## src/rtl/key_debounce.sv

```systemverilog
// Push-button debouncer with 2-flop synchronizer, press/release/long-press pulses.
// All outputs are registered and reflect the FSM state after each rising edge.
module key_debounce #(
    parameter int DEBOUNCE_CYC = 240_000,
    parameter int LONG_CYC     = 12_000_000
) (
    input  logic clk,
    input  logic rst_n,
    input  logic key_n,
    output logic key_level,
    output logic key_press,
    output logic key_release,
    output logic key_long
);

    localparam int DW = $clog2(DEBOUNCE_CYC);
    localparam int LW = $clog2(LONG_CYC);

    // Transition fires on the cycle the counter would reach DEBOUNCE_CYC-1,
    // so the FSM observes DEBOUNCE_CYC consecutive stable samples in total.
    localparam logic [DW-1:0] DEB_LAST  = DW'(DEBOUNCE_CYC - 2);
    localparam logic [LW-1:0] LONG_LAST = LW'(LONG_CYC - 1);
    localparam logic [LW-1:0] LONG_PRE  = LW'(LONG_CYC - 2);

    typedef enum logic [1:0] {
        IDLE,
        PRESS_WAIT,
        PRESSED,
        RELEASE_WAIT
    } state_t;

    state_t          state;
    state_t          state_next;
    logic            key_meta;
    logic            key_s;
    logic [DW-1:0]   deb_cnt;
    logic [DW-1:0]   deb_next;
    logic [LW-1:0]   long_cnt;
    logic [LW-1:0]   long_next;
    logic            press_d;
    logic            release_d;
    logic            long_d;
    logic            level_d;

    always_ff @(posedge clk or negedge rst_n) begin
        if (!rst_n) begin
            key_meta <= 1'b1;
            key_s    <= 1'b1;
        end else begin
            key_meta <= key_n;
            key_s    <= key_meta;
        end
    end

    always_ff @(posedge clk or negedge rst_n) begin
        if (!rst_n) begin
            state       <= IDLE;
            deb_cnt     <= '0;
            long_cnt    <= '0;
            key_level   <= 1'b0;
            key_press   <= 1'b0;
            key_release <= 1'b0;
            key_long    <= 1'b0;
        end else begin
            state       <= state_next;
            deb_cnt     <= deb_next;
            long_cnt    <= long_next;
            key_level   <= level_d;
            key_press   <= press_d;
            key_release <= release_d;
            key_long    <= long_d;
        end
    end

    always_comb begin
        state_next = state;
        deb_next   = deb_cnt;
        long_next  = long_cnt;
        press_d    = 1'b0;
        release_d  = 1'b0;
        long_d     = 1'b0;
        case (state)
            IDLE: begin
                if (!key_s) begin
                    state_next = PRESS_WAIT;
                    deb_next   = '0;
                end
            end
            PRESS_WAIT: begin
                if (key_s) begin
                    state_next = IDLE;
                    deb_next   = '0;
                end else if (deb_cnt == DEB_LAST) begin
                    state_next = PRESSED;
                    deb_next   = '0;
                    long_next  = '0;
                    press_d    = 1'b1;
                end else begin
                    deb_next = deb_cnt + 1'b1;
                end
            end
            PRESSED: begin
                // Saturation at LONG_LAST guarantees a single long pulse per press.
                if (long_cnt != LONG_LAST) begin
                    long_next = long_cnt + 1'b1;
                end
                if (long_cnt == LONG_PRE) begin
                    long_d = 1'b1;
                end
                if (key_s) begin
                    state_next = RELEASE_WAIT;
                    deb_next   = '0;
                end
            end
            RELEASE_WAIT: begin
                if (!key_s) begin
                    state_next = PRESSED;
                    deb_next   = '0;
                end else if (deb_cnt == DEB_LAST) begin
                    state_next = IDLE;
                    deb_next   = '0;
                    release_d  = 1'b1;
                end else begin
                    deb_next = deb_cnt + 1'b1;
                end
            end
            default: begin
                state_next = IDLE;
                deb_next   = '0;
            end
        endcase
        level_d = (state_next == PRESSED) || (state_next == RELEASE_WAIT);
    end

endmodule

```

## config.mk

```make
export PLATFORM = asap7
export DESIGN_NAME = key_debounce
export DESIGN_NICKNAME = d
export VERILOG_FILES = /design/src/rtl/key_debounce.sv
export SDC_FILE = /design/constraint.sdc
export NUM_CORES = 1
export LEC_CHECK = 0
export ABC_AREA = 1
export ABC_CLOCK_PERIOD_IN_PS = 230
export BUFFER_PORTS_ARGS = -buffer_cell BUFx2_ASAP7_75t_R
export CORE_ASPECT_RATIO = 1.25
export CORE_MARGIN = 0.5
export CORE_UTILIZATION = 45
export CORNER = BC
export CTS_CLUSTER_SIZE = 40
export DETAILED_ROUTE_END_ITERATION = 10
export GPL_ROUTABILITY_DRIVEN = 0
export GPL_TIMING_DRIVEN = 0
export SETUP_SLACK_MARGIN = 5.0
export SLEW_MARGIN = 20
export SYNTH_ARGS = -nofsm -noshare
export SYNTH_HDL_FRONTEND = slang
export SYNTH_SLANG_ARGS = --single-unit
```

## constraint.sdc

```tcl
# times in ps, capacitances in fF
create_clock -name clk -period 230 [get_ports clk]
set_clock_uncertainty 10 [all_clocks]
set_input_delay 11.5 -clock clk [delete_from_list [all_inputs] [get_ports clk]]
set_output_delay 11.5 -clock clk [all_outputs]
set_load 1 [all_outputs]
```

==> results.env, run 1 <==
WORST-SLEW-PIN-TRANSITION_PS=166
TOTALPOWERFINAL_uW=402
RATIO_OF_CELLS_WITH_DRIVE_ABOVE_1_IN_THE_FINAL_LAYOUT=0.261
VDD.IR_DROP.WORST_mV=2.47
POST_LAYOUT_NET_COUNT=497
CRIT_REQUIRED_PS=251
DRC_ERRORS=0
TIMING.HOLD.WORST.CLASS='primary input to async pin'
DIE_WIDTH_UM=10.7
DETAILEDROUTE.FIRSTPASSITERATIONCOUNT=3
GRT_FIRST_PASS_WIRELENGTH_MM=1.53
CORE_AREA_SQ_UM=114
CELL_COUNT_FINAL_FILLERS_OUT=582
TOTALWIRELENGTH_UM=923
NUMBER_OF_DISTINCT_STANDARD_CELLS_REFERENCED_BY_THE_SYNTHESIZED_NETLIST=32
VIAS=3437
ARRIVAL_PS=236
AREA_GROWTH_SYN_TO_LAYOUT_PCT=18.2
COUNT_OF_BOUNDARY_I_O_PINS=7
YS_SEQ_ELEMENTS=49
FAILING_CHECKS='hold timing'
SYNTH.LARGEST_AREA_CELL='DFFASRHQNx1'
OUTCOME='finished with violations'
CORE.ROWCOUNT=44
LARGEST_FANOUT_ON_THE_CRITICAL_PATH=10
RSZ0062_AT_GRT='false'
DRT-INITIAL-DRC-COUNT=21
GRT_OVERFLOW=0
CTS.ROOT.BUFFER_CELL='BUFx4'
SYNTH.YOSYS.SEQ_AREA_SHARE=0.354
SYNTH_FLOP_CELL='DFFASRHQNx1'
GLOBALROUTETOTALUTIL=0.0881
INITIAL_CORE_UTIL=0.459
BUFFER_DEPTH_OF_THE_LONGEST_CLOCK_PATH=2
WORSTREGTOREGCELLS=8
SYN_AREA_SQ_UM=52.4
AVGSYNTHCELLAREA_SQ_UM=0.134
CLOCK-SINKS=49
NUM_ANTENNA_CELLS=0
FINAL_PERIOD_UTIL=0.936
CTS-HTREE-LEVELS=2
CP_CAPTURE_TYPE='flip-flop'
NFILLCELLS=634
SETUP_VIOL=0
FP.DIEH_UM=13.1
CLOCK_TREE_FROM_TRITONCTS='done'
PLACE.DETAILED.INSTANCES=534
LARGEST_NET_DEGREE_AT_THE_START_OF_GLOBAL_ROUTING=50
SYNTH_ASYNC_SR_FLOP_SHARE=1.00
FIN_HOLD_WS_PS=-1.88
MAX_CAP_VIOLATIONS=0
ROUTED_VIA_DENSITY=5.91
YOSYS.AREA.TOP_TYPE_SHARE=0.354
FINAL.SETUP.TNS_PS=0
POWER.DENSITY_nW_PER_UM2=6490
LAYOUT_COMMON_CELLS='NAND2x1, NOR2x1, DFFASRHQNx1, TIEHIx1, INVx1'
DESIGN.DIE.AREA_SQ_UM=139
GRT_PASS1_VIAS=3255
DP_HPWL_UM=683
BUFFER_PORTS.INSERTED=6
SYNTH_AREA_LEADERS='DFFASRHQNx1, NAND2x1, NOR2x1, XOR2x2, OAI21x1'
POSTSYNTHCELLCOUNT=392
ANTENNA_NETS_POST_ROUTE=0
DRV_SLEW=0
FINALHOLDVIOLCOUNT=2
POWER.LEAKAGE_uW=0.0338
YS_WARN_COUNT=1
MAX_FREQ_MHz=4650
MIN_PERIOD_PS=215
WORST_SETUP_PATH_START_KIND='flip-flop'
CTS.CLK_SLEW.WORST_PATHS_PS=20
CRITICAL_PATH_CLASS='flip-flop to flip-flop'
DETAIL_ROUTE.WL_PER_CELL_UM=1.59
POST-ROUTE-UTIL=0.543
CLK_LATENCY_PS=43
LAYOUT_COMMONEST_CELL='NAND2x1'
CTS_BUFFERS=5
SLEW-LIMIT-HEADROOM=0.480
## through the flow
| stage | setup WS (ps) | instance area, sq um | hold WS (ps) |
|---|---|---|---|
| finish | 14.7 | 62.0 | -1.88 |
| global placement | -16.7 | 57.5 | 2.51 |
| floorplan | 9.30 | 54.5 | -24.3 |
| detailed placement | -18.6 | 57.5 | 2.59 |
| global route | 5.73 | 62.0 | 0.264 |
| CTS | 5.42 | 59.8 | 0.376 |
## sequential cells by signal, indices dropped and copies added, names as in the netlist
register / flops
key_meta: 1
key_level: 1
key_long: 1
key_press: 1
state: 1
deb_cnt: 18
key_release: 1
key_s: 1
long_cnt: 24
## kinds of logic (layout without fill, tap and decap cells)
kind of cell    after synthesis  after routing  share of synthesized area
buf+inv                      67            121                     0.0754
compound gates               63             63                      0.145
xor+xnor                     26             26                     0.0795
other cells                   1             49                   0.000834
flops                        49             49                      0.354
simple gates                186            186                      0.345
## final timing paths
kind	slack [ps]	end	startpoint
max	15	long_cnt[13]	long_cnt[4]
min	-2	long_cnt[21]	rst_n
max reg2reg	15	long_cnt[13]	long_cnt[4]
min reg2reg	22	key_s	key_meta
max in group asynchronous	150	key_meta	rst_n
min in group clk	2	key_meta	key_n
## layout make-up
class,instances,area [sq um],share of cell area
repair buffers,47,4.01,0.0647
flip-flops and latches,49,18.6,0.300
tie cells,49,2.14,0.0346
well taps,88,2.57,0.0414
multi-input cells,275,29.9,0.483
clock buffers,7,0.758,0.0122
inverters,52,2.46,0.0398
plain buffers,15,1.52,0.0245
## worst max-delay path, stage by stage, from the launching register on
cell and delay, ps:
DFFASRHQNx1 52, NOR2x2 17, NAND3x2 15, NOR2x2 19
INVx3 6, OAI21x1 19, OAI21x1 23, BUFx6f 24
OAI22x1 11
## power breakdown
part	leakage [uW]	switching (uW)	total, uW	internal, uW
clock	0.000576	100	178	77.6
sequential	0.00493	1.91	182	180
combinational	0.0283	29.0	41.6	12.6
total	0.0338	131	402	270
## cell usage after synthesis (3+ instances only)
library cell / instances
AND3x1: 10
AO22x1: 4
NOR2x2: 4
AND2x2: 15
INVx3: 3
BUFx6f: 4
DFFASRHQNx1: 49
NOR3x1: 8
AND4x1: 8
AOI21x1: 9
NOR2x1: 63
NAND3x1: 7
XNOR2x2: 5
OAI21x1: 23
AO21x1: 8
NAND2x1: 63
XOR2x2: 21
OAI22x1: 15
INVx1: 47
BUFx3: 9
## per-layer routing
metal  vias to the layer above  track usage  wire [um]
M1                        1395            -          -
M2                        1971        0.182        335
M3                          59        0.207        544
M4                          12       0.0133         30
M5                           0       0.0191         13
M6                           0            0          0
M7                           -            0          0
## repair_timing
| item | in CTS | in global routing |
|---|---|---|
| hold buffers | 5 | 0 |
| endpoints found under the hold margin | 48 | 0 |
| resized for setup | 1 | 2 |
| setup endpoints to repair | 27 | 28 |
| pin swaps | 2 | 3 |
| setup buffers | 12 | 24 |
No activity file was read; power rests on OpenSTA's default activity.
==> run 2, diff against run 1 <==
--- a/config.mk
+++ b/config.mk
@@ -5,7 +5,6 @@
 export SDC_FILE = /design/constraint.sdc
 export NUM_CORES = 1
 export LEC_CHECK = 0
-export ABC_AREA = 1
 export ABC_CLOCK_PERIOD_IN_PS = 230
 export BUFFER_PORTS_ARGS = -buffer_cell BUFx2_ASAP7_75t_R
 export CORE_ASPECT_RATIO = 1.25
==> results.env, run 2 <==
RSZ0062_AT_GRT='true'
COUNT_OF_BOUNDARY_I_O_PINS=7
SYNTH.YOSYS.SEQ_AREA_SHARE=0.421
GRT_PASS1_VIAS=3103
POWER.DENSITY_nW_PER_UM2=7220
GRT_FIRST_PASS_WIRELENGTH_MM=1.46
DOMINANT_CELL_BY_COUNT_IN_THE_SYNTHESIZED_NETLIST='DFFASRHQNx1'
YS_WARN_COUNT=1
SYNTH.LARGEST_AREA_CELL='DFFASRHQNx1'
CLOCK-SINKS=49
REGTOREGSETUPSLACK_PS=-1
TOTALWIRELENGTH_UM=903
WORST_SETUP_PATH_START_KIND='flip-flop'
CTS.CLK_SLEW.WORST_PATHS_PS=23
FINALHOLDVIOLCOUNT=6
BUFFER_DEPTH_OF_THE_LONGEST_CLOCK_PATH=2
TOTALPOWERFINAL_uW=396
SYNTH_ASYNC_SR_FLOP_SHARE=1.00
STARTPOINT='deb_cnt[1]'
TIMING.RR.END='deb_cnt[14]'
SYN_AREA_SQ_UM=44.1
DP_HPWL_UM=615
FIN_HOLD_WS_PS=-2.91
YS_SEQ_ELEMENTS=49
MAX_CAP_VIOLATIONS=0
MIN_PERIOD_PS=231
POWER.LEAKAGE_uW=0.0301
CORE.ROWCOUNT=40
SLEW-LIMIT-HEADROOM=0.498
CTS-HTREE-LEVELS=2
POSTSYNTHCELLCOUNT=312
SEQCELLAREA_SQ_UM=18.6
LARGEST_NET_DEGREE_AT_THE_START_OF_GLOBAL_ROUTING=50
FINAL_PERIOD_UTIL=1.01
LAYOUT_COMMON_CELLS='DFFASRHQNx1, TIEHIx1, BUFx3'
CELL_COUNT_FINAL_FILLERS_OUT=502
DETAILEDROUTE.FIRSTPASSITERATIONCOUNT=4
RR_STARTPOINT='deb_cnt[1]'
SYNTH_FLOP_CELL='DFFASRHQNx1'
SYNTH_COMMON_CELLS='DFFASRHQNx1, INVx1, NOR2x1'
ROUTED_VIA_DENSITY=6.63
ANTENNA_NETS_POST_ROUTE=0
AREA_USED_BY_MULTI_INPUT_COMBINATIONAL_LOGIC_SQ_UM=22.8
LARGEST_REG_FLOPS=24
BUFFER_PORTS.INSERTED=6
VIAS=3326
LARGEST_FANOUT_ON_THE_CRITICAL_PATH=5
CP_CAPTURE_TYPE='flip-flop'
REG_TOP3='long_cnt (24), deb_cnt (18)'
WORST-SLEW-PIN-TRANSITION_PS=161
RATIO_OF_CELLS_WITH_DRIVE_ABOVE_1_IN_THE_FINAL_LAYOUT=0.308
LARGEST-REGISTER='long_cnt'
NUM_ANTENNA_CELLS=0
VDD.IR_DROP.WORST_mV=3.72
SYNTH_AREA_LEADERS='DFFASRHQNx1, AOI211x1, NOR3x1, NOR2x1, AO21x1'
CTS_BUFFERS=5
FAILING_CHECKS='hold timing, setup timing'
INITIAL_CORE_UTIL=0.464
FINALWORSTSETUPSLACK_PS=-1.32
GRT_OVERFLOW=0
TIMING.HOLD.WORST.CLASS='primary input to async pin'
OUTCOME='finished with violations'
NUMBER_OF_DISTINCT_STANDARD_CELLS_REFERENCED_BY_THE_SYNTHESIZED_NETLIST=30
ARRIVAL_PS=254
DESIGN.DIE.AREA_SQ_UM=119
CTS.ROOT.BUFFER_CELL='BUFx4'
DRC_ERRORS=0
CRIT_REQUIRED_PS=253
MAX_FREQ_MHz=4320
DRT-INITIAL-DRC-COUNT=90
PLACE.DETAILED.INSTANCES=446
GLOBALROUTETOTALUTIL=0.0962
POST_LAYOUT_NET_COUNT=424
DRV_SLEW=0
NFILLCELLS=527
CORE_AREA_SQ_UM=95.1
AREA_GROWTH_SYN_TO_LAYOUT_PCT=24.3
DIE_WIDTH_UM=9.85
CLOCK_TREE_FROM_TRITONCTS='done'
CRITICAL_PATH_CLASS='flip-flop to flip-flop'
CLK_LATENCY_PS=46
YOSYS.AREA.TOP_TYPE_SHARE=0.421
SETUP_VIOL=3
AVGSYNTHCELLAREA_SQ_UM=0.141
WORSTREGTOREGCELLS=6
DETAIL_ROUTE.WL_PER_CELL_UM=1.80
FP.DIEH_UM=12.1
## run 2: stage by stage
step | TNS (ps) | utilization | hold WS (ps) | setup slack (ps) | area [sq um]
CTS | -139 | 0.562 | 0.123 | -9.55 | 53.5
global placement | -655 | 0.515 | 2.60 | -31.2 | 49.0
detailed placement | -661 | 0.515 | 3.37 | -31.6 | 49.0
floorplan | -240 | - | -24.3 | -13.6 | 46.2
finish | -2.33 | 0.577 | -2.91 | -1.32 | 54.8
global route | -32.3 | 0.577 | 0.518 | -5.21 | 54.8
## run 2: timing repair
item,CTS,global route
setup buffers,25,14
endpoints found under the hold margin,48,0
setup endpoints to repair,32,30
hold buffers,5,0
cloned,5,0
resized for setup,21,9
pin swaps,18,17
## run 2: worst max-delay path, cell delays in order, from the launching register on
cell	delay, ps
DFFASRHQNx1	50
BUFx3	19
OR4x1	28
OR4x2	40
OR5x1	33
XOR2x2	26
AND2x2	14
## run 2: worst max-delay path by stage
stage                              end  slack, ps
after floorplan            long_cnt[0]        -14
after global placement    long_cnt[16]        -31
after detailed placement  long_cnt[16]        -32
after CTS                 long_cnt[16]        -10
after global routing       deb_cnt[14]         -5
final                      deb_cnt[14]         -1
## run 2: report_power, final
part / internal [uW] / switching [uW] / total (uW) / leakage [uW]
Combinational: 13.1 / 27.8 / 41.0 / 0.0246
Sequential: 180 / 1.50 / 181 / 0.00493
Clock: 63.7 / 110 / 174 / 0.000554
## run 2: layout make-up
cell class                 count  area share
clock buffer                   6      0.0106
timing repair buffer          54      0.0867
tap                           80      0.0426
buffer                        18      0.0348
multi-input combinational    209       0.416
tie                           49      0.0391
clock inverter                 2     0.00319
inverter                      35      0.0279
sequential                    49       0.339
## run 2: layer usage
layer / global-route usage / wire length, um
M2: 0.187 / 304
M3: 0.223 / 515
M4: 0.0171 / 51
M5: 0.0368 / 32
M6: 0 / 0
M7: 0 / 0
## run 2: cell families after synthesis
group                     count (synthesis)  synth area share
AOI/OAI and AO/OA                        64             0.176
xor gates and xnor gates                  4            0.0145
buffers and inverters                    54            0.0717
DFF                                      49             0.421
other                                     1          0.000992
and+or+nand+nor                         140             0.316
==> run 3, diff against run 2 <==
--- a/config.mk
+++ b/config.mk
@@ -5,7 +5,7 @@
 export SDC_FILE = /design/constraint.sdc
 export NUM_CORES = 1
 export LEC_CHECK = 0
-export ABC_CLOCK_PERIOD_IN_PS = 230
+export ABC_CLOCK_PERIOD_IN_PS = 290
 export BUFFER_PORTS_ARGS = -buffer_cell BUFx2_ASAP7_75t_R
 export CORE_ASPECT_RATIO = 1.25
 export CORE_MARGIN = 0.5
@@ -13,7 +13,6 @@
 export CORNER = BC
 export CTS_CLUSTER_SIZE = 40
 export DETAILED_ROUTE_END_ITERATION = 10
-export GPL_ROUTABILITY_DRIVEN = 0
 export GPL_TIMING_DRIVEN = 0
 export SETUP_SLACK_MARGIN = 5.0
 export SLEW_MARGIN = 20
==> constraint.sdc (replaced) <==
# times in ps, capacitances in fF
create_clock -name clk -period 290 [get_ports clk]
set_clock_uncertainty 10 [all_clocks]
set_input_delay 14.5 -clock clk [delete_from_list [all_inputs] [get_ports clk]]
set_output_delay 14.5 -clock clk [all_outputs]
set_load 1 [all_outputs]
==> results.env, run 3 (same netlist as run 2, synthesis figures left out) <==
REGTOREGSETUPSLACK_PS=19
RATIO_OF_CELLS_WITH_DRIVE_ABOVE_1_IN_THE_FINAL_LAYOUT=0.216
FINAL.SETUP.TNS_PS=0
M3ROUTEDLENGTH_UM=488
PLACE_CONGESTION=0.565
OUTCOME='complete, no violations'
TIMING.HOLD.WORST.CLASS='primary input to async pin'
POSTCTSSETUPBUFFERS=0
MIN_PERIOD_PS=271
DRV_SLEW=0
SETUP_VIOL=0
SLEW-LIMIT-HEADROOM=0.484
POST_LAYOUT_NET_COUNT=381
DETAIL_ROUTE.WL_PER_CELL_UM=1.82
ANTENNA_NETS_POST_ROUTE=0
M4WIRELENGTH_UM=38
GRT_PASS1_VIAS=2797
WORSTREGTOREGCELLS=6
LARGEST_NET_DEGREE_AT_THE_START_OF_GLOBAL_ROUTING=50
AREA_USED_BY_MULTI_INPUT_COMBINATIONAL_LOGIC_SQ_UM=22.3
TOTALWIRELENGTH_UM=834
ROUTED_VIA_DENSITY=6.81
DRC_ERRORS=0
FIN_HOLD_WS_PS=2.59
FINAL_PERIOD_UTIL=0.934
TOP_LAYER_USED='M5'
RSZ0062_AT_GRT='false'
CORE_AREA_SQ_UM=95.1
LARGEST_FANOUT_ON_THE_CRITICAL_PATH=10
MAX_FREQ_MHz=3690
LAYOUT_COMMON_CELLS='DFFASRHQNx1, TIEHIx1, INVx1'
NUM_ANTENNA_CELLS=0
CORE.ROWCOUNT=40
BUFFER_PORTS.INSERTED=6
CRITICAL_PATH_CLASS='flip-flop to flip-flop'
WORST-SLEW-PIN-TRANSITION_PS=165
DP_HPWL_UM=604
REG_TOP3='long_cnt (24), deb_cnt (18)'
POSTCTSRESIZEDCELLS=0
RR_STARTPOINT='long_cnt[4]'
GRT_FIRST_PASS_WIRELENGTH_MM=1.34
M2WIRELENGTH_UM=295
POWER.LEAKAGE_uW=0.0224
CLOCK_TREE_FROM_TRITONCTS='done'
DRT-INITIAL-DRC-COUNT=50
TIMING.RR.END='long_cnt[16]'
CTS.ROOT.BUFFER_CELL='BUFx4'
CP_CAPTURE_TYPE='flip-flop'
MAX_CAP_VIOLATIONS=0
VDD.IR_DROP.WORST_mV=2.31
DIE_WIDTH_UM=9.85
FINALHOLDVIOLCOUNT=0
VIAS=3127
INITIAL_CORE_UTIL=0.464
POWER.DENSITY_nW_PER_UM2=6520
BUFFER_DEPTH_OF_THE_LONGEST_CLOCK_PATH=2
LARGEST_REG_FLOPS=24
GLOBALROUTETOTALUTIL=0.0882
GRT_OVERFLOW=0
SEQCELLAREA_SQ_UM=18.6
WORST_SETUP_PATH_START_KIND='flip-flop'
NFILLCELLS=529
DESIGN.DIE.AREA_SQ_UM=119
CLOCK-SINKS=49
DETAILEDROUTE.FIRSTPASSITERATIONCOUNT=4
CTS.CLK_SLEW.WORST_PATHS_PS=21
AREA_GROWTH_SYN_TO_LAYOUT_PCT=13.9
CTS-HTREE-LEVELS=2
CLK_LATENCY_PS=44
FP.DIEH_UM=12.1
CTS_HOLD_BUFFERS=5
COUNT_OF_BOUNDARY_I_O_PINS=7
ARRIVAL_PS=291
CRIT_REQUIRED_PS=310
CTS_BUFFERS=5
LARGEST-REGISTER='long_cnt'
## run 3: changes by cell type in the layout (fill, tap and decap cells not counted), moves of 2 or more
cell | previous run | this run
BUFx6f | 10 | 2
INVx4 | 2 | 0
OR5x1 | 10 | 12
OR5x2 | 2 | 0
BUFx3 | 41 | 1
BUFx2 | 20 | 25
INVx3 | 0 | 2
## run 3: layout make-up
| class | count | area share |
|---|---|---|
| buffer | 19 | 0.0325 |
| clock buffer | 6 | 0.0148 |
| clock inverter | 2 | 0.00290 |
| inverter | 35 | 0.0305 |
| multi-input combinational | 208 | 0.444 |
| sequential | 49 | 0.370 |
| tap | 80 | 0.0464 |
| tie | 49 | 0.0427 |
| timing repair buffer | 11 | 0.0160 |
## run 3: through the flow
stage / total power (uW) / instances / instance area (sq um) / setup WS, ps / utilization
2_1_floorplan: 168 / 360 / 46.2 / 41.0 / -
3_5_place_dp: 176 / 446 / 49.0 / 23.9 / 0.515
5_1_grt: 338 / 459 / 50.2 / 12.9 / 0.528
6_report: 327 / 459 / 50.2 / 19.0 / 0.528
4_1_cts: 330 / 459 / 50.2 / 20.1 / 0.528
3_3_place_gp: 176 / 446 / 49.0 / 24.6 / 0.515
## run 3: per-layer routing
layer  global-route usage  up-vias
M1                      -     1201
M2                  0.184     1797
M3                  0.204      115
M4                 0.0157       14
M5                 0.0208        0
M6                      0        0
M7                      0        -
## run 3: where the power goes
group          switching, uW  leakage, uW  internal (uW)  total [uW]
Combinational           21.1       0.0167           7.58        28.7
Clock                   85.9     0.000707           68.6         154
Sequential              1.56      0.00493            143         144
Total                    109       0.0224            219         327
## run 3: worst max-delay path by stage
stage / cells past startpoint / startpoint / end / slack (ps)
floorplan: 6 / long_cnt[4] / long_cnt[0] / 41
global placement: 6 / long_cnt[4] / long_cnt[16] / 25
detailed placement: 6 / long_cnt[4] / long_cnt[16] / 24
CTS: 6 / long_cnt[4] / long_cnt[16] / 20
global route: 6 / long_cnt[4] / long_cnt[16] / 13
finish: 6 / long_cnt[4] / long_cnt[16] / 19
## run 3: critical path, stage by stage, from the launching register on
cell and delay, ps:
DFFASRHQNx1 59, OR5x1 50, OR5x1 48, OA31x2 29
BUFx4f 24, OAI21x1 14, AND3x1 20
